Note: the PDK is modified. The flow below ran on ASAP7 with modified .lib files, in which the cells' delays, pin capacitances and power were randomly rescaled. The results are therefore not those of the original ASAP7. The other PDK files (.lef, .gds, wire RC) are unchanged.

## config.mk

```make
export PLATFORM = asap7
export DESIGN_NAME = wb_arbiter_flat
export DESIGN_NICKNAME = d
export VERILOG_FILES = /design/src/rtl/wb_arbiter_if.sv /design/src/rtl/wb_arbiter.sv /design/src/flat_wrapper.sv
export SDC_FILE = /design/constraint.sdc
export NUM_CORES = 1
export LEC_CHECK = 0
export ABC_AREA = 1
export BUFFER_PORTS_ARGS = -buffer_cell BUFx2_ASAP7_75t_R
export CORE_MARGIN = 0.75
export CORE_UTILIZATION = 35
export CORNER = WC
export CTS_BUF_LIST = BUFx8_ASAP7_75t_R BUFx16f_ASAP7_75t_R
export DETAILED_ROUTE_END_ITERATION = 10
export PLACE_DENSITY = 0.84
export RECOVER_POWER = 25
export SYNTH_ARGS = -nofsm -noshare
export SYNTH_HDL_FRONTEND = slang
export SYNTH_SLANG_ARGS = --single-unit
export WC_NLDM_LIB_FILES = /design/modified/asap7sc7p5t_AO_RVT_SS_nldm_211120.lib /design/modified/asap7sc7p5t_INVBUF_RVT_SS_nldm_220122.lib /design/modified/asap7sc7p5t_OA_RVT_SS_nldm_211120.lib /design/modified/asap7sc7p5t_SIMPLE_RVT_SS_nldm_211120.lib /design/modified/asap7sc7p5t_SEQ_RVT_SS_nldm_220123.lib
```

## constraint.sdc

```tcl
# times in ps, capacitances in fF
create_clock -name clk_i -period 349 [get_ports clk_i]
set_input_delay 69.8 -clock clk_i [delete_from_list [all_inputs] [get_ports clk_i]]
set_output_delay 69.8 -clock clk_i [all_outputs]
set_load 0.5 [all_outputs]
```

## src/rtl/wb_arbiter_if.sv

```systemverilog
// wb_arbiter_if: Wishbone bundle around the shared-bus arbiter.
//   Parameters: NM masters, AW address bits, DW data bits.
//   Master side: m_adr_i/m_dat_i/m_we_i/m_stb_i/m_cyc_i (packed, master k in slice k),
//     m_dat_o (broadcast read data), m_ack_o/m_err_o (per master), gnt_o (one-hot grant).
//   Slave side: s_adr_o/s_dat_o/s_we_o/s_stb_o/s_cyc_o toward the slave, s_dat_i/s_ack_i back.
//   Modport master: the arbiter's view (it masters the shared slave bus).
//   Modport slave: the view of whatever surrounds it (requesting masters and the slave).
interface wb_arbiter_if #(
   parameter int NM = 2,
   parameter int AW = 12,
   parameter int DW = 16
);
   logic [NM*AW-1:0] m_adr_i;
   logic [NM*DW-1:0] m_dat_i;
   logic [NM-1:0]    m_we_i;
   logic [NM-1:0]    m_stb_i;
   logic [NM-1:0]    m_cyc_i;
   logic [DW-1:0]    m_dat_o;
   logic [NM-1:0]    m_ack_o;
   logic [NM-1:0]    m_err_o;
   logic [AW-1:0]    s_adr_o;
   logic [DW-1:0]    s_dat_o;
   logic [DW-1:0]    s_dat_i;
   logic             s_we_o;
   logic             s_stb_o;
   logic             s_cyc_o;
   logic             s_ack_i;
   logic [NM-1:0]    gnt_o;
   modport master (
      input  m_adr_i, m_dat_i, m_we_i, m_stb_i, m_cyc_i, s_dat_i, s_ack_i,
      output m_dat_o, m_ack_o, m_err_o, s_adr_o, s_dat_o, s_we_o, s_stb_o, s_cyc_o, gnt_o
   );
   modport slave (
      output m_adr_i, m_dat_i, m_we_i, m_stb_i, m_cyc_i, s_dat_i, s_ack_i,
      input  m_dat_o, m_ack_o, m_err_o, s_adr_o, s_dat_o, s_we_o, s_stb_o, s_cyc_o, gnt_o
   );
endinterface

```

## src/rtl/wb_arbiter.sv

```systemverilog
// wb_arbiter: round-robin arbiter sharing one Wishbone slave bus among NM masters.
//   Ports: clk_i (rising-edge clock), rst_i (async active-high reset),
//          bus (wb_arbiter_if.master: all master- and slave-side Wishbone signals).
//   Parameters: NM masters (2..8), AW/DW address/data widths, TO_CYC watchdog limit.
//   Optional feature: define WB_ARB_TIMEOUT_EN to enable the no-ack watchdog,
//   which pulses m_err_o to the granted master and drops s_stb_o for that cycle.
//   Without it m_err_o is tied low and a hung slave stalls the bus.
module wb_arbiter #(
   parameter int NM     = 2,
   parameter int AW     = 12,
   parameter int DW     = 16,
   parameter int TO_CYC = 255
) (
   input logic          clk_i,
   input logic          rst_i,
   wb_arbiter_if.master bus
);
   localparam int IW = $clog2(NM);
   localparam logic [0:0] IDLE = 1'b0;
   localparam logic [0:0] BUS  = 1'b1;
   logic [0:0]    state;
   logic [IW-1:0] g;
   logic [IW-1:0] last;
   logic [IW-1:0] pick;
   logic [NM-1:0] gnt;
   logic          in_bus;
   logic          cyc_g;
   logic          stb_g;
   logic          to_hit;
   // Scan from last+NM down to last+1 so the nearest requester after last wins.
   always_comb begin
      pick = last;
      for (int i = NM; i >= 1; i--)
         if (bus.m_cyc_i[(int'(last) + i) % NM]) pick = IW'((int'(last) + i) % NM);
   end
   assign in_bus = state == BUS;
   assign cyc_g  = in_bus & bus.m_cyc_i[g];
   assign stb_g  = cyc_g & bus.m_stb_i[g];
`ifdef WB_ARB_TIMEOUT_EN
   logic [15:0] cnt;
   // An ack in the limit cycle wins: no error and the strobe is left alone.
   assign to_hit = stb_g & ~bus.s_ack_i & (cnt == 16'(TO_CYC));
   always_ff @(posedge clk_i or posedge rst_i)
      if (rst_i) cnt <= '0;
      else       cnt <= (stb_g & ~bus.s_ack_i & ~to_hit) ? cnt + 16'd1 : '0;
   assign bus.m_err_o = to_hit ? gnt : '0;
`else
   assign to_hit      = 1'b0;
   assign bus.m_err_o = '0;
`endif
   assign bus.s_adr_o = in_bus ? bus.m_adr_i[g*AW +: AW] : '0;
   assign bus.s_dat_o = in_bus ? bus.m_dat_i[g*DW +: DW] : '0;
   assign bus.s_we_o  = in_bus & bus.m_we_i[g];
   assign bus.s_cyc_o = cyc_g;
   assign bus.s_stb_o = stb_g & ~to_hit;
   assign bus.m_dat_o = bus.s_dat_i;
   // Ack only reaches a master that still holds cyc, so late acks after an abort vanish.
   assign bus.m_ack_o = (cyc_g & bus.s_ack_i) ? gnt : '0;
   assign bus.gnt_o   = gnt;
   always_ff @(posedge clk_i or posedge rst_i)
      if (rst_i) begin
         state <= IDLE;
         gnt   <= '0;
         g     <= '0;
         last  <= IW'(NM - 1);
      end else if (state == IDLE) begin
         if (|bus.m_cyc_i) begin
            state <= BUS;
            gnt   <= NM'(1) << pick;
            g     <= pick;
            last  <= pick;
         end
      end else if (!bus.m_cyc_i[g]) begin
         state <= IDLE;
         gnt   <= '0;
      end
endmodule

```

## src/flat_wrapper.sv

```systemverilog
// flat-port wrapper written by rule: the top's interface ports become plain ports
module wb_arbiter_flat 
#(
   parameter int NM     = 2,
   parameter int AW     = 12,
   parameter int DW     = 16,
   parameter int TO_CYC = 255
)
  (clk_i, rst_i, bus_m_adr_i, bus_m_dat_i, bus_m_we_i, bus_m_stb_i, bus_m_cyc_i, bus_s_dat_i, bus_s_ack_i, bus_m_dat_o, bus_m_ack_o, bus_m_err_o, bus_s_adr_o, bus_s_dat_o, bus_s_we_o, bus_s_stb_o, bus_s_cyc_o, bus_gnt_o);
  wb_arbiter_if #(.NM(NM), .AW(AW), .DW(DW)) bus_i ();
  input logic clk_i;
  input logic rst_i;
  input wire logic [$bits(bus_i.m_adr_i)-1:0] bus_m_adr_i;
  input wire logic [$bits(bus_i.m_dat_i)-1:0] bus_m_dat_i;
  input wire logic [$bits(bus_i.m_we_i)-1:0] bus_m_we_i;
  input wire logic [$bits(bus_i.m_stb_i)-1:0] bus_m_stb_i;
  input wire logic [$bits(bus_i.m_cyc_i)-1:0] bus_m_cyc_i;
  input wire logic [$bits(bus_i.s_dat_i)-1:0] bus_s_dat_i;
  input wire logic [$bits(bus_i.s_ack_i)-1:0] bus_s_ack_i;
  output wire logic [$bits(bus_i.m_dat_o)-1:0] bus_m_dat_o;
  output wire logic [$bits(bus_i.m_ack_o)-1:0] bus_m_ack_o;
  output wire logic [$bits(bus_i.m_err_o)-1:0] bus_m_err_o;
  output wire logic [$bits(bus_i.s_adr_o)-1:0] bus_s_adr_o;
  output wire logic [$bits(bus_i.s_dat_o)-1:0] bus_s_dat_o;
  output wire logic [$bits(bus_i.s_we_o)-1:0] bus_s_we_o;
  output wire logic [$bits(bus_i.s_stb_o)-1:0] bus_s_stb_o;
  output wire logic [$bits(bus_i.s_cyc_o)-1:0] bus_s_cyc_o;
  output wire logic [$bits(bus_i.gnt_o)-1:0] bus_gnt_o;
  assign bus_i.m_adr_i = bus_m_adr_i;
  assign bus_i.m_dat_i = bus_m_dat_i;
  assign bus_i.m_we_i = bus_m_we_i;
  assign bus_i.m_stb_i = bus_m_stb_i;
  assign bus_i.m_cyc_i = bus_m_cyc_i;
  assign bus_i.s_dat_i = bus_s_dat_i;
  assign bus_i.s_ack_i = bus_s_ack_i;
  assign bus_m_dat_o = bus_i.m_dat_o;
  assign bus_m_ack_o = bus_i.m_ack_o;
  assign bus_m_err_o = bus_i.m_err_o;
  assign bus_s_adr_o = bus_i.s_adr_o;
  assign bus_s_dat_o = bus_i.s_dat_o;
  assign bus_s_we_o = bus_i.s_we_o;
  assign bus_s_stb_o = bus_i.s_stb_o;
  assign bus_s_cyc_o = bus_i.s_cyc_o;
  assign bus_gnt_o = bus_i.gnt_o;
  wb_arbiter #(.NM(NM), .AW(AW), .DW(DW), .TO_CYC(TO_CYC)) u_core (.clk_i(clk_i), .rst_i(rst_i), .bus(bus_i));
endmodule
```

## asap7_excerpts/config.mk

```make
# From asap7/config.mk (excerpt)
# The design's config.mk overrides what is set with ?=.
export DONT_USE_CELLS          = *x1p*_ASAP7* *xp*_ASAP7*
export DONT_USE_CELLS          += SDF* ICG*
export MIN_ROUTING_LAYER       ?= M2
export MIN_CLK_ROUTING_LAYER   ?= M4
export MAX_ROUTING_LAYER       ?= M7
```

## asap7_excerpts/tech.lef

```lef
# From asap7/lef/asap7_tech_1x_201209.lef (excerpt)
LAYER M2
  TYPE ROUTING ;
  DIRECTION HORIZONTAL ;
  WIDTH 0.018 ;
  PITCH 0.045 0.036 ;
END M2
LAYER M3
  TYPE ROUTING ;
  DIRECTION VERTICAL ;
  PITCH 0.036 ;
  WIDTH 0.018 ;
END M3
LAYER M4
  TYPE ROUTING ;
  DIRECTION HORIZONTAL ;
  PITCH 0.048 ;
  WIDTH 0.024 ;
END M4
LAYER M5
  TYPE ROUTING ;
  DIRECTION VERTICAL ;
  PITCH 0.048 ;
  WIDTH 0.024 ;
END M5
LAYER M6
  TYPE ROUTING ;
  DIRECTION HORIZONTAL ;
  PITCH 0.064 ;
  WIDTH 0.032 ;
END M6
LAYER M7
  TYPE ROUTING ;
  DIRECTION VERTICAL ;
  PITCH 0.064 ;
  WIDTH 0.032 ;
  TYPE ROUTING ;
  DIRECTION VERTICAL ;
END M7
# From asap7/lef/asap7sc7p5t_28_R_1x_220121a.lef (excerpt)
SITE asap7sc7p5t
  CLASS CORE ;
  SIZE 0.054 BY 0.270 ;
END asap7sc7p5t
```

## asap7_excerpts/setRC.tcl

```tcl
# From asap7/setRC.tcl (excerpt)
# Resistance in kohm and capacitance in fF, per um of wire. Final timing uses extracted values instead.
set_layer_rc -layer M2 -resistance 4.62311E-02 -capacitance 1.84542E-01
set_layer_rc -layer M3 -resistance 3.63251E-02 -capacitance 1.53955E-01
set_layer_rc -layer M4 -resistance 2.03083E-02 -capacitance 1.89434E-01
set_layer_rc -layer M5 -resistance 1.93005E-02 -capacitance 1.71593E-01
set_layer_rc -layer M6 -resistance 1.18619E-02 -capacitance 1.76146E-01
set_layer_rc -layer M7 -resistance 1.25311E-02 -capacitance 1.47030E-01
set_wire_rc -signal -resistance 3.23151E-02 -capacitance 1.73323E-01
set_wire_rc -clock -resistance 5.13971E-02 -capacitance 1.44549E-01
```

## asap7_excerpts/modified/cells.lib

```liberty
/* modified .lib: these are not the original PDK's values */
/* An excerpt, not the whole library; the values are the modified ones that the flow read. Cells:
   for some kinds of gate, the type with the most total area after synthesis of the first run. Some
   cells of the worst setup path after layout of the first run are included. Delay tables are given
   for some arcs of that path, cut to the rows and columns near its slews and loads. Of an arc's
   conditions, only those that set its delay on the path are kept. The other tables are samples, cut
   to their first index points. Units and nominal conditions, the same in each file, are given once.
   Other cells, attributes and tables are omitted. */
/* /design/modified/asap7sc7p5t_AO_RVT_SS_nldm_211120.lib (modified) */
library (asap7sc7p5t_AO_RVT_SS_nldm_211120) {
  delay_model : table_lookup;
  capacitive_load_unit (1,ff);
  leakage_power_unit : "1pW";
  time_unit : "1ps";
  voltage_unit : "1V";
  nom_voltage : 0.63;
  lu_table_template (delay_template_7x7_x1) {
    variable_1 : input_net_transition;
    variable_2 : total_output_net_capacitance;
  }
  cell (AO211x2_ASAP7_75t_R) {
    area : 0.23328;
    leakage_power () {
      value : 4273.44;
    }
    pin (Y) {
      direction : output;
      function : "(A1 * A2) + (B) + (C)";
    }
    pin (A1) {
      direction : input;
      capacitance : 1.00382;
    }
    pin (A2) {
      direction : input;
      capacitance : 0.944834;
    }
    pin (B) {
      direction : input;
      capacitance : 0.913922;
    }
    pin (C) {
      direction : input;
      capacitance : 0.961198;
    }
  }
  cell (AO21x1_ASAP7_75t_R) {
    area : 0.08748;
    pin (Y) {
      direction : output;
      function : "(A1 * A2) + (B)";
      timing () {
        related_pin : "B";
        timing_sense : positive_unate;
        timing_type : combinational;
        when : "(!A1 * A2)";
        cell_fall (delay_template_7x7_x1) {
          index_1 ("5, 10");
          index_2 ("0.72, 1.44, 2.88");
          values ( \
            "17.2116, 19.7606, 24.1243", \
            "17.9061, 20.448, 24.8115" \
          );
        }
      }
    }
    pin (A1) {
      direction : input;
      capacitance : 0.612262;
    }
    pin (A2) {
      direction : input;
      capacitance : 0.62862;
    }
    pin (B) {
      direction : input;
      capacitance : 0.629678;
    }
  }
}
/* /design/modified/asap7sc7p5t_INVBUF_RVT_SS_nldm_220122.lib (modified) */
library (asap7sc7p5t_INVBUF_RVT_SS_nldm_211120) {
  lu_table_template (delay_template_7x7_x1) {
    variable_1 : input_net_transition;
    variable_2 : total_output_net_capacitance;
  }
  power_lut_template (power_template_7x7_x1) {
    variable_1 : input_transition_time;
    variable_2 : total_output_net_capacitance;
  }
  cell (BUFx12f_ASAP7_75t_R) {
    area : 0.26244;
    leakage_power () {
      value : 17878.3;
    }
    pin (Y) {
      direction : output;
      function : "A";
      internal_power () {
        related_pin : "A";
        rise_power (power_template_7x7_x1) {
          index_1 ("5, 10");
          index_2 ("5.76, 11.52, 23.04");
          values ( \
            "1.15387, 1.19939, 1.23984", \
            "1.13964, 1.18466, 1.22656" \
          );
        }
      }
    }
    pin (A) {
      direction : input;
      capacitance : 2.11052;
    }
  }
  cell (BUFx2_ASAP7_75t_R) {
    area : 0.0729;
    pin (Y) {
      direction : output;
      function : "A";
      timing () {
        related_pin : "A";
        timing_sense : positive_unate;
        timing_type : combinational;
        cell_fall (delay_template_7x7_x1) {
          index_1 ("5, 10, 20");
          index_2 ("1.44, 2.88");
          values ( \
            "24.6443, 28.7802", \
            "26.1146, 30.2372", \
            "29.333, 33.4702" \
          );
        }
      }
    }
    pin (A) {
      direction : input;
      capacitance : 0.491305;
    }
  }
  cell (BUFx3_ASAP7_75t_R) {
    area : 0.08748;
    pin (Y) {
      direction : output;
      function : "A";
      timing () {
        related_pin : "A";
        timing_sense : positive_unate;
        timing_type : combinational;
        cell_fall (delay_template_7x7_x1) {
          index_1 ("20, 40, 80, 160");
          index_2 ("5.76, 11.52");
          values ( \
            "34.8261, 43.7267", \
            "41.01, 49.907", \
            "50.9476, 60.0433", \
            "64.0936, 73.4301" \
          );
        }
      }
    }
    pin (A) {
      direction : input;
      capacitance : 0.570076;
    }
  }
  cell (INVx1_ASAP7_75t_R) {
    area : 0.04374;
    leakage_power () {
      value : 1131.45;
    }
    pin (Y) {
      direction : output;
      function : "!A";
      timing () {
        related_pin : "A";
        timing_sense : negative_unate;
        timing_type : combinational;
        cell_rise (delay_template_7x7_x1) {
          index_1 ("5, 10");
          index_2 ("0.72, 1.44");
          values ( \
            "8.34627, 12.2836", \
            "9.83262, 13.7971" \
          );
        }
      }
    }
    pin (A) {
      direction : input;
      capacitance : 0.625067;
    }
  }
}
/* /design/modified/asap7sc7p5t_OA_RVT_SS_nldm_211120.lib (modified) */
library (asap7sc7p5t_OA_RVT_SS_nldm_211120) {
  lu_table_template (delay_template_7x7_x1) {
    variable_1 : input_net_transition;
    variable_2 : total_output_net_capacitance;
  }
  power_lut_template (power_template_7x7_x1) {
    variable_1 : input_transition_time;
    variable_2 : total_output_net_capacitance;
  }
  cell (OA21x2_ASAP7_75t_R) {
    area : 0.10206;
    leakage_power () {
      value : 3918.22;
    }
    pin (Y) {
      direction : output;
      function : "(A1 * B) + (A2 * B)";
      timing () {
        related_pin : "A1";
        timing_sense : positive_unate;
        timing_type : combinational;
        cell_rise (delay_template_7x7_x1) {
          index_1 ("5, 10");
          index_2 ("1.44, 2.88, 5.76");
          values ( \
            "22.044, 26.2796, 33.6724", \
            "23.1617, 27.4032, 34.7984" \
          );
        }
      }
      internal_power () {
        related_pin : "B";
        when : "(!A1 * A2)";
        rise_power (power_template_7x7_x1) {
          index_1 ("5, 10, 20");
          index_2 ("1.44, 2.88");
          values ( \
            "0.123889, 0.129331", \
            "0.122155, 0.127406", \
            "0.119228, 0.123982" \
          );
        }
      }
    }
    pin (A1) {
      direction : input;
      capacitance : 0.451444;
    }
    pin (A2) {
      direction : input;
      capacitance : 0.477773;
    }
    pin (B) {
      direction : input;
      capacitance : 0.467815;
    }
  }
}
/* /design/modified/asap7sc7p5t_SIMPLE_RVT_SS_nldm_211120.lib (modified) */
library (asap7sc7p5t_SIMPLE_RVT_SS_nldm_211120) {
  lu_table_template (delay_template_7x7_x1) {
    variable_1 : input_net_transition;
    variable_2 : total_output_net_capacitance;
  }
  cell (AND2x2_ASAP7_75t_R) {
    area : 0.08748;
    pin (Y) {
      direction : output;
      function : "(A * B)";
      timing () {
        related_pin : "A";
        timing_sense : positive_unate;
        timing_type : combinational;
        cell_fall (delay_template_7x7_x1) {
          index_1 ("40, 80");
          index_2 ("1.44, 2.88");
          values ( \
            "24.9637, 27.7567", \
            "32.1197, 35.0512" \
          );
        }
      }
    }
    pin (A) {
      direction : input;
      capacitance : 0.407221;
    }
    pin (B) {
      direction : input;
      capacitance : 0.446253;
    }
  }
  cell (AND2x4_ASAP7_75t_R) {
    area : 0.1458;
    leakage_power () {
      value : 7272.24;
    }
    pin (Y) {
      direction : output;
      function : "(A * B)";
      timing () {
        related_pin : "A";
        timing_sense : positive_unate;
        timing_type : combinational;
        cell_fall (delay_template_7x7_x1) {
          index_1 ("5, 10, 20");
          index_2 ("2.88, 5.76, 11.52");
          values ( \
            "16.8831, 19.6283, 24.3121", \
            "17.8574, 20.6157, 25.297", \
            "19.9517, 22.7033, 27.3877" \
          );
        }
      }
    }
    pin (A) {
      direction : input;
      capacitance : 0.86706;
    }
    pin (B) {
      direction : input;
      capacitance : 0.832534;
    }
  }
  cell (NOR2x2_ASAP7_75t_R) {
    area : 0.1458;
    leakage_power () {
      value : 3246.07;
    }
    pin (Y) {
      direction : output;
      function : "(!A * !B)";
      timing () {
        related_pin : "A";
        timing_sense : negative_unate;
        timing_type : combinational;
        cell_rise (delay_template_7x7_x1) {
          index_1 ("5, 10");
          index_2 ("1.44, 2.88, 5.76");
          values ( \
            "12.7075, 17.0066, 25.4949", \
            "14.1847, 18.5137, 27.0337" \
          );
        }
      }
    }
    pin (A) {
      direction : input;
      capacitance : 1.86443;
    }
    pin (B) {
      direction : input;
      capacitance : 1.98504;
    }
  }
  cell (OR2x6_ASAP7_75t_R) {
    area : 0.17496;
    leakage_power () {
      value : 7463.73;
    }
    pin (Y) {
      direction : output;
      function : "(A) + (B)";
      timing () {
        related_pin : "A";
        timing_sense : positive_unate;
        timing_type : combinational;
        cell_rise (delay_template_7x7_x1) {
          index_1 ("5, 10, 20");
          index_2 ("2.88, 5.76");
          values ( \
            "18.8602, 21.7043", \
            "19.9874, 22.9092", \
            "22.6369, 25.5452" \
          );
        }
      }
    }
    pin (A) {
      direction : input;
      capacitance : 1.12025;
    }
    pin (B) {
      direction : input;
      capacitance : 1.10337;
    }
  }
  cell (TIEHIx1_ASAP7_75t_R) {
    area : 0.04374;
    leakage_power () {
      value : 1.72664;
    }
    pin (H) {
      direction : output;
      function : "1";
    }
  }
}
/* /design/modified/asap7sc7p5t_SEQ_RVT_SS_nldm_220123.lib (modified) */
library (asap7sc7p5t_SEQ_RVT_SS_nldm_220123) {
  lu_table_template (delay_template_7x7) {
    variable_1 : input_net_transition;
    variable_2 : total_output_net_capacitance;
  }
  power_lut_template (passive_power_template_7x1) {
    variable_1 : input_transition_time;
  }
  cell (DFFASRHQNx1_ASAP7_75t_R) {
    area : 0.37908;
    leakage_power () {
      value : 7928.69;
    }
    pin (QN) {
      direction : output;
      function : "IQN";
      timing () {
        related_pin : "CLK";
        timing_sense : non_unate;
        timing_type : rising_edge;
        cell_fall (delay_template_7x7) {
          index_1 ("10, 20, 40");
          index_2 ("0.72, 1.44, 2.88");
          values ( \
            "78.8903, 87.8895, 101.52", \
            "82.4438, 91.4205, 105.056", \
            "89.0729, 98.0486, 111.693" \
          );
        }
      }
    }
    pin (CLK) {
      direction : input;
      capacitance : 0.468701;
      internal_power () {
        when : "(!D * !RESETN * !SETN * !QN)";
        rise_power (passive_power_template_7x1) {
          index_1 ("5, 10");
          values ( \
            "0.258967, 0.257049" \
          );
        }
      }
    }
    pin (D) {
      direction : input;
      capacitance : 0.570036;
    }
    pin (RESETN) {
      direction : input;
      capacitance : 0.760347;
    }
    pin (SETN) {
      direction : input;
      capacitance : 1.10852;
    }
    ff (IQN,IQNN) {
      clear : "!SETN";
      clocked_on : "CLK";
      next_state : "!D";
      preset : "!RESETN";
    }
  }
}
```

# results with the modified .lib
## Yosys cells after proc, flatten, opt, wreduce, memory -nomap -nowiden

Cells that the tools add are included.
W data, S select, Z words.

| storage, ports and cells | value |
|---|---|
| word-level logic and storage cells | 48 |
| output and inout port bits | 53 |
| flip-flop bits (word level) | 5 |
| input bits | 81 |

| cells by class | value |
|---|---|
| mux-type cells | 23 |
| add/subtract/negate cells | 2 |
| bitwise logic cells | 7 |
| reduce and logical (&&, ||, !) cells | 4 |
| eq/ne operators | 1 |
| $lt $le $gt $ge | 3 |
| shifts and indexed selects | 3 |
| $mul | 1 |

Operator list:

| operator | number |
|---|---|
| $shiftx A32 B6 Y16 | 1 |
| $shiftx A24 B6 Y12 | 1 |
| $mux W1 | 17 |
| $mux W16 | 1 |
| $mux W12 | 1 |
| $mux W2 | 4 |
| $lt A2 B3 Y1 const B | 2 |
| $and A1 B1 Y1 | 4 |
| $reduce_and A2 Y1 | 2 |
| $mul A1 B2 Y3 const B | 1 |
| $add A1 B1 Y1 const B | 2 |
| $and A1 B1 Y1 const A | 2 |
| $lt A1 B2 Y1 const B | 1 |
| $ne A2 B2 Y1 const B | 1 |
| $reduce_bool A2 Y1 | 1 |
| $reduce_or A2 Y1 | 1 |
| $shl A1 B1 Y2 const A | 1 |
| $not A1 Y1 | 1 |

## Longest topological paths before layout

Gate-level depths: netlist of the first run.

| logic depth | value |
|---|---|
| depth after elaboration | 10 |
| mapped depth | 5 |
| gate-level depth less buffers | 4 |

## Worst setup path before layout of the first run

Ideal clock, no wire load.

| timing | value |
|---|---|
| path type | flip-flop to output port |
| start | register u_core.state (netlist: u_core.in_bus) |
| end | output bus_s_adr_o[10] |
| stages on the path, launching flop included | 5 |
| setup slack | 69.3 ps |
| arrival | 209.9 ps |
| data required time | 279.2 ps |
| buffers on the path | 1 |
| cell sequence | DFFASRHQNx1 INVx4 BUFx6f OA21x2 OA21x2 |

| on the way | value |
|---|---|
| cells in the longest elaborated chain, start to end | 1 |

RTL lines:

| what | line | text |
|---|---|---|
| from (decl) | wb_arbiter.sv:21 | `logic [0:0] state;` |
| from (signal assigned) | wb_arbiter.sv:62 | `state <= IDLE;` |
| from (signal assigned) | wb_arbiter.sv:68 | `state <= BUS;` |
| from (signal assigned) | wb_arbiter.sv:74 | `state <= IDLE;` |
| $mux W12 | wb_arbiter.sv:51 | `assign bus.s_adr_o = in_bus ? bus.m_adr_i[g*AW +: AW] : '0;` |
| to (decl) | flat_wrapper.sv:23 | `output wire logic [$bits(bus_i.s_adr_o)-1:0] bus_s_adr_o;` |

Every way passes these cells.

## Worst setup path after layout of the first run

| timing | value |
|---|---|
| start | register u_core.g |
| end | output bus_s_stb_o |

| on the way | value |
|---|---|
| cells in the longest elaborated chain, start to end | 4 |
| elaborated cells between the ends (all ways) | 6 |
| classes of those cells | mux (4); bitwise (2) |

RTL lines:

| what | line | text |
|---|---|---|
| from (decl) | wb_arbiter.sv:22 | `logic [IW-1:0] g;` |
| from (signal assigned) | wb_arbiter.sv:70 | `g <= pick;` |
| $mux W1 (implied by the code) (2 in a row) | wb_arbiter.sv:37 | `assign cyc_g = in_bus & bus.m_cyc_i[g];` |
| $and A1 B1 Y1 | wb_arbiter.sv:37 |  |
| $and A1 B1 Y1 (*) | wb_arbiter.sv:38 | `assign stb_g = cyc_g & bus.m_stb_i[g];` |
| to (decl) | flat_wrapper.sv:26 | `output wire logic [$bits(bus_i.s_stb_o)-1:0] bus_s_stb_o;` |

Mark *: on every way between the ends. The rest lies on a longest branch, timed or not. The select of a mux whose other input is x is not followed.

## Cells and area after synthesis of the first run, for the excerpt's cell types

Instances and area:

| library cell | number | area of all instances (µm²) |
|---|---|---|
| OA21x2 | 58 | 5.919 |
| DFFASRHQNx1 | 5 | 1.895 |
| BUFx12f | 5 | 1.312 |
| BUFx2 | 18 | 1.312 |
| AO211x2 | 2 | 0.467 |
| AND2x4 | 2 | 0.292 |
| INVx1 | 6 | 0.262 |
| AO21x1 | 2 | 0.175 |
| OR2x6 | 1 | 0.175 |
| NOR2x2 | 1 | 0.146 |
| AND2x2 | 1 | 0.087 |
| TIEHIx1 | 1 | 0.044 |
| types not in the excerpt (10) | 17 | 1.895 |
| all cells | 119 | 13.982 |

## Slew, load and delay along the final worst setup path of the first run

With extracted wires. A load is pins plus wire; the timer also models wire resistance, so a delay can differ from the table's value at that load.

| launch | value |
|---|---|
| path type | flip-flop to output port |
| clock arrival at the launching flip-flop | 51.1 ps |

Arc by arc:

| library cell | pins | edges | wire delay to the input (ps) | input transition (ps) | load (fF) | arc delay (ps) | output arrival (ps) |
|---|---|---|---|---|---|---|---|
| DFFASRHQNx1 | CLK to QN | rise to fall | 0.0 | 12.6 | 1.78 | 92.0 | 143.0 |
| BUFx3 | A to Y | fall to fall | 0.1 | 46.8 | 11.03 | 50.0 | 193.1 |
| AND2x2 | A to Y | fall to fall | 0.8 | 41.7 | 0.73 | 23.9 | 217.8 |
| AO21x1 | B to Y | fall to fall | 0.1 | 7.3 | 0.96 | 18.3 | 236.2 |
| AND2x4 | A to Y | fall to fall | 0.1 | 9.7 | 0.56 | 15.6 | 251.9 |
| BUFx2 | A to Y | fall to fall | 0.0 | 5.6 | 0.71 | 22.7 | 274.6 |

| end of the path | value |
|---|---|
| arrival | 274.7 ps |
| data required time | 279.2 ps |
| setup slack | 4.5 ps |

# results with the modified .lib
==> flow_summary.json, run 1 <==
{
  "status": "finished, final reports clean",
  "critPathLaunchType": "flop",
  "ys_ff_latch": 5,
  "row_count": 23,
  "htreeDepth": 1,
  "drt_first_pass_iters": 2,
  "cts_tree": "done",
  "synth_area_per_cell_um2": 0.1175,
  "cts_buffers": 3,
  "combPwrFrac_pct": 77.8,
  "clockBufferDepth": 2,
  "clkLatencyLatePin_ps": 51,
  "port_buffers": 99,
  "period_needed_ps": 344.5,
  "p_int_mw": 0.2307,
  "critPathRequiredTime_ps": 279,
  "final_nets": 288,
  "ys_seq_area_share_pct": 13.56,
  "p_sw_share_pct": 30.30,
  "tightest_slew_ps": 63.03,
  "final_cell_mix": "BUFx2 (97), OA21x2 (58), INVx1 (7), BUFx3 (7)",
  "finalHoldViolCount": 0,
  "synthTopCellsByArea": "OA21x2 (42%), DFFASRHQNx1 (14%), BUFx12f (9.4%), BUFx2 (9.4%), AO211x2 (3.3%)",
  "crit_type": "flop to output pin",
  "fin_hold_ws_ps": 29.88,
  "coreArea_um2": 38.90,
  "die_y_um": 7.820,
  "die_w_um": 7.820,
  "yosys_warnings": 1,
  "setup_viol": 0,
  "end_kind": "output pin",
  "postSynthCellCount": 119,
  "stdcell_area_um2": 20.78,
  "vias_per_cell": 5.663,
  "grt_pass1_wl_um": 607,
  "path_clk_slew_ps": 13,
  "detail_route.wl_per_cell_um": 1.595,
  "grt_overflow_total": 0,
  "grt_pass1_vias": 1388,
  "maxCapViolations": 0,
  "first_iter_violations": 5,
  "place_area_um2": 19.64,
  "post-dp-hpwl_um": 328.8,
  "clock_sinks": 5,
  "p_seq_share_pct": 9.9,
  "cts_root_buf": "BUFx8",
  "max_freq_mhz": 2903,
  "powerDensity_mw_per_mm2": 15960,
  "yosysTopAreaCellShare_pct": 42.34,
  "rsz0062_at_grt": "yes",
  "wl_um": 402,
  "ios": 134,
  "start_util_pct": 35.94,
  "p_leak_nw": 408.0,
  "ys.flop_type": "DFFASRHQNx1",
  "area_delta_synth_final_pct": 48.59,
  "p_sw_mw": 0.1005,
  "cts_hold_buf": 0,
  "place.gp.congestion": 0.5360,
  "slew_headroom_pct": 80.30,
  "async_flop_share_pct": 100.0,
  "worst-path-max-fanout": 20,
  "hold_path_class": "input pin to async pin",
  "antennaDiodeCount": 0,
  "ir_worst_vdd_mv": 4.876,
  "drt.antenna.violating_nets": 0,
  "layout_commonest_cell": "BUFx2",
  "arrival_ps": 275,
  "yosys.area.top_type": "OA21x2",
  "ys_types": 22,
  "clock_skew_ps": 0.9454,
  "syn_area_um2": 13.98,
  "vias": 1427,
  "track_usage_pct": 7.759,
  "share_clk_of_total_power_pct": 12.2,
  "finalMaxSlewViolations": 0,
  "drcViolationCount": 0,
  "grt_max_degree": 31,
  "post-route-period-util_pct": 98.71,
  "drive_gt1_share_pct": 86.41,
  "fp.dieArea_um2": 61.15
}
==> worst paths after layout <==
| kind | startpoint | slack (ps) | depth (start not counted) | endpoint |
|---|---|---|---|---|
| setup / recovery | u_core.g | 5 | 5 | bus_s_stb_o |
| max in group asynchronous | rst_i | 280 | 2 | u_core.last |
| hold / removal | rst_i | 30 | 2 | u_core.bus.gnt_o[0] |
| hold reg to reg | u_core.bus.gnt_o[0] | 73 | 1 | u_core.bus.gnt_o[0] |
| min in group clk_i | bus_m_cyc_i[1] | 54 | 3 | u_core.bus.gnt_o[0] |
| setup reg to reg | u_core.in_bus | 129 | 4 | u_core.last |
==> routing by layer <==
metal  global-route usage (%)  up-vias  routed length, um
M1                          -      558                  -
M3                      13.47      136                148
M6                     0.8000        0                  3
M2                      14.42      658                126
M5                      4.357        8                 50
M7                          0        -                  0
M4                      5.886       67                 73
==> power by group through the flow <==
stage	logic (mW)	registers (mW)	clock network (mW)
finish	0.258	0.0330	0.0406
global route	0.272	0.0336	0.0420
CTS	0.256	0.0330	0.0408
detailed placement	0.240	0.0351	0
global placement	0.239	0.0348	0
floorplan	0.215	0.0350	0
==> metrics by stage <==
| stage | setup TNS, ps | setup slack, ps | power [mW] | cells | utilization (%) |
|---|---|---|---|---|---|
| 5_1_grt | -8.091 | -5.590 | 0.3472 | 252 | 53.41 |
| 2_1_floorplan | 0 | 69.29 | 0.2495 | 124 | - |
| 3_3_place_gp | 0 | 35.08 | 0.2738 | 243 | 50.49 |
| 4_1_cts | 0 | 3.205 | 0.3301 | 251 | 53.04 |
| 6_report | 0 | 4.513 | 0.3316 | 252 | 53.41 |
| 3_5_place_dp | 0 | 33.64 | 0.2754 | 243 | 50.49 |
==> logic make-up (layout without fill, tap and decap cells) <==
| group | after synthesis | after routing | share of synthesized area [%] |
|---|---|---|---|
| AOI/OAI and AO/OA | 68 | 68 | 52.14 |
| buffers and inverters | 36 | 118 | 26.59 |
| other | 2 | 7 | 0.6257 |
| and+or+nand+nor | 8 | 8 | 7.091 |
| DFF | 5 | 5 | 13.56 |
==> Yosys cell counts (2+ instances only) <==
master        n
BUFx6f        3
AO211x2       2
DFFASRHQNx1   5
BUFx4f        2
BUFx12f       5
OA21x2       58
AND3x2        2
BUFx2        18
OAI21x1       4
AO21x1        2
INVx1         6
AND2x4        2
==> registers in the layout, indices dropped and copies added (netlist names) <==
| signal | count |
|---|---|
| u_core.bus.gnt_o | 2 |
| u_core.g | 1 |
| u_core.in_bus | 1 |
| u_core.last | 1 |
==> worst max-delay path, cell delays in order, from the launching register on <==
cell	delay (ps)
DFFASRHQNx1	92
BUFx3	50
AND2x2	24
AO21x1	18
AND2x4	16
BUFx2	23
==> area by class of cell <==
| type | count | area, um2 |
|---|---|---|
| Clock inverter | 1 | 0.04374 |
| Timing Repair inverter | 1 | 0.08748 |
| Tap cell | 46 | 1.341 |
| Timing Repair Buffer | 105 | 7.829 |
| Inverter | 8 | 0.4666 |
| Clock buffer | 3 | 0.5249 |
| Multi-Input combinational cell | 76 | 8.281 |
| Tie cell | 7 | 0.3062 |
| Fill cell | 224 | 18.12 |
| Sequential cell | 5 | 1.895 |
==> what timing repair did <==
item | 4_1_cts | 5_1_grt
setup endpoints to repair | 30 | 27
cloned | 1 | 0
pin swaps | 0 | 0
setup buffers | 3 | 1
resized for setup | 6 | 4
No activity file was read; power rests on OpenSTA's default activity.
==> inputs of run 2 (changes only) <==
--- a/config.mk
+++ b/config.mk
@@ -8,11 +8,11 @@
 export ABC_AREA = 1
 export BUFFER_PORTS_ARGS = -buffer_cell BUFx2_ASAP7_75t_R
 export CORE_MARGIN = 0.75
-export CORE_UTILIZATION = 35
+export CORE_UTILIZATION = 38
 export CORNER = WC
 export CTS_BUF_LIST = BUFx8_ASAP7_75t_R BUFx16f_ASAP7_75t_R
 export DETAILED_ROUTE_END_ITERATION = 10
-export PLACE_DENSITY = 0.84
+export PLACE_DENSITY = 0.9
 export RECOVER_POWER = 25
 export SYNTH_ARGS = -nofsm -noshare
 export SYNTH_HDL_FRONTEND = slang
==> constraint.sdc (replaced) <==
# times in ps, capacitances in fF
create_clock -name clk_i -period 398 [get_ports clk_i]
set_input_delay 79.6 -clock clk_i [delete_from_list [all_inputs] [get_ports clk_i]]
set_output_delay 79.6 -clock clk_i [all_outputs]
set_load 0.5 [all_outputs]
# results with the modified .lib
==> run 2 against run 1 <==
Effect of this change:
- wire length down 9.5%
- clock-buffer cell count did not move
- global-route usage decreased by 0.14 points
- largest cell class unchanged
==> flow_summary.json, run 2 (synthesis results as in run 1) <==
{
  "status": "finished, final reports clean",
  "first_iter_violations": 10,
  "hold_path_class": "input pin to async pin",
  "setup_tns_ps": 0,
  "p_sw_share_pct": 29.87,
  "place_area_um2": 19.64,
  "port_buffers": 99,
  "cts_buffers": 3,
  "p_sw_mw": 0.08495,
  "final_cell_mix": "BUFx2 (99), OA21x2 (58), INVx1 (7), DFFASRHQNx1 (5), TIEHIx1 (5)",
  "powerDensity_mw_per_mm2": 13900,
  "vias_per_cell": 5.742,
  "final_nets": 286,
  "grt_pass1_wl_um": 571,
  "largest_reg_flops": 2,
  "drt.antenna.violating_nets": 0,
  "die_y_um": 7.565,
  "drt_first_pass_iters": 2,
  "slew_headroom_pct": 72.02,
  "row_count": 22,
  "place.gp.congestion": 0.5631,
  "end_kind": "output pin",
  "layout_commonest_cell": "BUFx2",
  "critPathRequiredTime_ps": 318,
  "clock_sinks": 5,
  "path_clk_slew_ps": 13,
  "p_seq_share_pct": 10.6,
  "maxCapViolations": 0,
  "fp.dieArea_um2": 57.23,
  "wl_um": 364,
  "critPathLaunchType": "flop",
  "multi_input_area_um2": 8.281,
  "clock_skew_ps": 1.089,
  "rsz0062_at_grt": "no",
  "detail_route.wl_per_cell_um": 1.468,
  "ir_worst_vdd_mv": 4.317,
  "die_w_um": 7.565,
  "drive_gt1_share_pct": 86.27,
  "reg2regPathDepth": 3,
  "final_cells": 248,
  "arrival_ps": 304,
  "grt_pass1_vias": 1390,
  "vias": 1424,
  "final-seq-area_um2": 1.895,
  "antennaDiodeCount": 0,
  "worst-path-max-fanout": 32,
  "tightest_slew_ps": 89.55,
  "setup_viol": 0,
  "setup.worst_path.start": "u_core.in_bus",
  "post-dp-hpwl_um": 308.6,
  "cts_root_buf": "BUFx8",
  "grt_overflow_total": 0,
  "grt_max_degree": 33,
  "placedCellCount": 241,
  "clkLatencyLatePin_ps": 51,
  "coreArea_um2": 35.93,
  "area_delta_synth_final_pct": 46.40,
  "n_fill_cell": 207,
  "stdcell_area_um2": 20.47,
  "finalMaxSlewViolations": 0,
  "finalHoldViolCount": 0,
  "htreeDepth": 1,
  "p_int_mw": 0.1991,
  "start_util_pct": 38.92,
  "period_needed_ps": 383.8,
  "utilization_pct": 56.98,
  "p_leak_nw": 398.0,
  "drcViolationCount": 0,
  "cts_hold_buf": 0,
  "regToRegStartpoint": "u_core.in_bus",
  "track_usage_pct": 7.620,
  "timing.rr.end": "u_core.last",
  "cts_tree": "done",
  "r2r_slack_ps": 144,
  "crit_type": "flop to output pin",
  "ios": 134,
  "combPwrFrac_pct": 76.8,
  "max_freq_mhz": 2606,
  "share_clk_of_total_power_pct": 12.6,
  "post-route-period-util_pct": 96.42,
  "clockBufferDepth": 2,
  "cp-endpoint": "bus_s_dat_o[15]"
}
## run 2: cell count changes in the layout (fill, tap and decap cells not counted)
| cell | previous run | this run |
|---|---|---|
| BUFx2 | 97 | 99 |
| BUFx3 | 7 | 4 |
| INVx3 | 0 | 1 |
| INVx4 | 2 | 1 |
| INVx6 | 1 | 0 |
## run 2: how the worst min path moves through the flow
stage | startpoint | to | slack [ps] | cells after the start
after floorplan | rst_i | u_core.bus.gnt_o[0] | 67 | 1
after global placement | u_core.bus.gnt_o[1] | u_core.bus.gnt_o[1] | 73 | 1
after CTS | rst_i | u_core.in_bus | 40 | 2
final | rst_i | u_core.in_bus | 40 | 2
after detailed placement | u_core.bus.gnt_o[0] | u_core.bus.gnt_o[0] | 75 | 1
after global routing | rst_i | u_core.in_bus | 41 | 2
## run 2: per-stage QoR
stage	hold slack [ps]	power, mW	setup WS, ps
6_report	39.77	0.2845	14.25
5_1_grt	41.39	0.2970	3.440
4_1_cts	39.79	0.2792	7.762
3_5_place_dp	74.59	0.2432	63.90
3_3_place_gp	72.91	0.2414	67.31
2_1_floorplan	67.22	0.2188	108.5
## run 2: repair_timing
item	in CTS	in global routing
gates resized for setup	0	0
setup endpoints to repair	0	28
setup buffers	0	3
## run 2: routing by layer
layer  global-route usage, %  wire length [um]  share of wire, %  vias up
M7                         0                 0                 0        -
M6                    0.7143                 2              0.55        0
M5                     5.436                46                13       10
M4                     3.983                55                15       76
M3                     13.47               147                40      134
M2                     14.54               112                31      650
M1                         -                 -                 -      554
## run 2: layout make-up
cell class | count | area share (%)
sequential | 5 | 9.259
timing repair buffer | 104 | 37.68
clock buffer | 3 | 2.564
inverter | 8 | 2.066
tie | 7 | 1.496
tap | 44 | 6.268
multi-input combinational | 76 | 40.46
clock inverter | 1 | 0.2137
## run 2: power groups by stage
stage / sequential [mW] / clock (mW) / combinational [mW]
floorplan: 0.0307 / 0 / 0.188
global placement: 0.0336 / 0 / 0.208
detailed placement: 0.0340 / 0 / 0.209
CTS: 0.0338 / 0.0359 / 0.210
global route: 0.0307 / 0.0371 / 0.229
finish: 0.0303 / 0.0358 / 0.218
## run 2: worst max-delay path, stage by stage, from the launching register on
cell	delay, ps
DFFASRHQNx1	116
INVx4	52
OA21x2	33
OA21x2	22
BUFx2	22
==> inputs of run 3 (changes only) <==
--- a/config.mk
+++ b/config.mk
@@ -12,6 +12,7 @@
 export CORNER = WC
 export CTS_BUF_LIST = BUFx8_ASAP7_75t_R BUFx16f_ASAP7_75t_R
 export DETAILED_ROUTE_END_ITERATION = 10
+export MAX_ROUTING_LAYER = M5
 export PLACE_DENSITY = 0.9
 export RECOVER_POWER = 25
 export SYNTH_ARGS = -nofsm -noshare
# results with the modified .lib
==> run 3 against run 2 <==
Effect of this change:
- global-route usage increased by 2.8 points
- largest power group unchanged
- power fell by 0.77%
- final cell count fell by 0.40%
- wire length up 2.5%
- first-iteration DRC count shrank 80%
- maximum frequency decreased by 0.41%
- non-clock buffer count is 1 lower
==> flow_summary.json, run 3 (synthesis results as in run 1) <==
{
  "status": "finished, final reports clean",
  "wl_m4_um": 50,
  "vias_per_cell": 5.696,
  "rsz0062_at_grt": "no",
  "setup_viol": 0,
  "r2r_slack_ps": 145,
  "die_w_um": 7.565,
  "clock_skew_ps": 0.7649,
  "ios": 134,
  "drcViolationCount": 0,
  "stdcell_area_um2": 20.38,
  "final_cell_mix": "BUFx2 (99), OA21x2 (58), INVx1 (7), DFFASRHQNx1 (5), TIEHIx1 (5)",
  "cts_buffers": 3,
  "htreeDepth": 1,
  "start_util_pct": 38.92,
  "max_freq_mhz": 2595,
  "port_buffers": 99,
  "place.gp.congestion": 0.5800,
  "finalMaxSlewViolations": 0,
  "grt_pass1_vias": 1482,
  "largest_reg_flops": 2,
  "row_count": 22,
  "powerDensity_mw_per_mm2": 13850,
  "coreArea_um2": 35.93,
  "drive_gt1_share_pct": 86.21,
  "layout_commonest_cell": "BUFx2",
  "grt_max_degree": 33,
  "cts_hold_buf": 0,
  "p_leak_nw": 395.8,
  "n_fill_cell": 217,
  "critPathLaunchType": "flop",
  "die_y_um": 7.565,
  "setup_tns_ps": 0,
  "cts_root_buf": "BUFx8",
  "wl_um": 373,
  "antennaDiodeCount": 0,
  "hold_path_class": "input pin to async pin",
  "vias": 1407,
  "cts_setup_buffers": 0,
  "final_nets": 285,
  "tightest_slew_ps": 90.80,
  "arrival_ps": 306,
  "first_iter_violations": 2,
  "crit_family": "flip-flops",
  "area_delta_synth_final_pct": 45.78,
  "drt_first_pass_iters": 2,
  "clockBufferDepth": 2,
  "fin_hold_ws_ps": 41.24,
  "drt.antenna.violating_nets": 0,
  "cts_tree": "done",
  "ctsResizeCount": 0,
  "place_area_um2": 19.64,
  "slew_headroom_pct": 71.62,
  "finalHoldViolCount": 0,
  "detail_route.wl_per_cell_um": 1.510,
  "dr_wl_m3_um": 150,
  "ir_worst_vdd_mv": 4.955,
  "multi_input_area_um2": 8.281,
  "end_kind": "output pin",
  "grt_overflow_total": 0,
  "track_usage_pct": 10.43,
  "critPathSlowestCell": "DFFASRHQNx1",
  "period_needed_ps": 385.3,
  "crit_type": "flop to output pin",
  "slowest_delay_ps": 117,
  "worst-path-buf-inv": 2,
  "fp.dieArea_um2": 57.23,
  "clkLatencyLatePin_ps": 51,
  "path_clk_slew_ps": 13,
  "clock_sinks": 5,
  "wl_m2_um": 118,
  "maxCapViolations": 0,
  "critPathRequiredTime_ps": 318,
  "worst-path-max-fanout": 32,
  "critical_path.cell_chain": "INVx4 > OA21x2 > OA21x2 > BUFx2",
  "cp_common_cell": "OA21x2",
  "final-seq-area_um2": 1.895,
  "post-route-period-util_pct": 96.82,
  "post-dp-hpwl_um": 324,
  "grt_pass1_wl_um": 610
}
## run 3: cell types whose count changed in the layout (fill, tap and decap cells not counted), sizes merged
cell and change:
BUF -1
## run 3: power by group
group          total (mW)  leakage [nW]  switching [mW]  internal [mW]
Clock              0.0356          16.2         0.00561         0.0300
Sequential         0.0306          23.0         0.00608         0.0245
Combinational       0.216           357          0.0731          0.143
## run 3: stage by stage
| step | setup slack [ps] | utilization (%) | std cells | total power, mW |
|---|---|---|---|---|
| detailed placement | 63.07 | 54.67 | 241 | 0.2439 |
| global placement | 67.36 | 54.67 | 241 | 0.2414 |
| global route | 8.169 | 56.74 | 247 | 0.2953 |
| finish | 12.67 | 56.74 | 247 | 0.2823 |
| CTS | 8.029 | 56.25 | 245 | 0.2800 |
| floorplan | 108.5 | - | 124 | 0.2188 |
## run 3: cell type report
cell class / instances / area share, %
clock buffers: 3 / 2.575
clock inverters: 1 / 0.2146
inverters: 8 / 2.074
multi-input cells: 76 / 40.63
flip-flops and latches: 5 / 9.299
well taps: 44 / 6.295
tie cells: 7 / 1.502
repair buffers: 103 / 37.41
## run 3: per-layer routing
| layer | up-vias | part of all wire (%) | track usage, % |
|---|---|---|---|
| M5 | 0 | 14 | 6.355 |
| M2 | 640 | 32 | 15.45 |
| M6 | 0 | 0 | - |
| M7 | - | 0 | - |
| M1 | 552 | - | - |
| M4 | 88 | 13 | 3.621 |
| M3 | 127 | 40 | 14.37 |
## run 3: worst paths after layout
check,start,endpoint,cells past startpoint
setup / recovery,u_core.in_bus,bus_s_adr_o[0],4
hold / removal,rst_i,u_core.bus.gnt_o[1],2
setup reg to reg,u_core.in_bus,u_core.g,3
hold reg to reg,u_core.bus.gnt_o[1],u_core.bus.gnt_o[1],1
max in group asynchronous,rst_i,u_core.last,2
min in group clk_i,bus_m_cyc_i[0],u_core.last,3
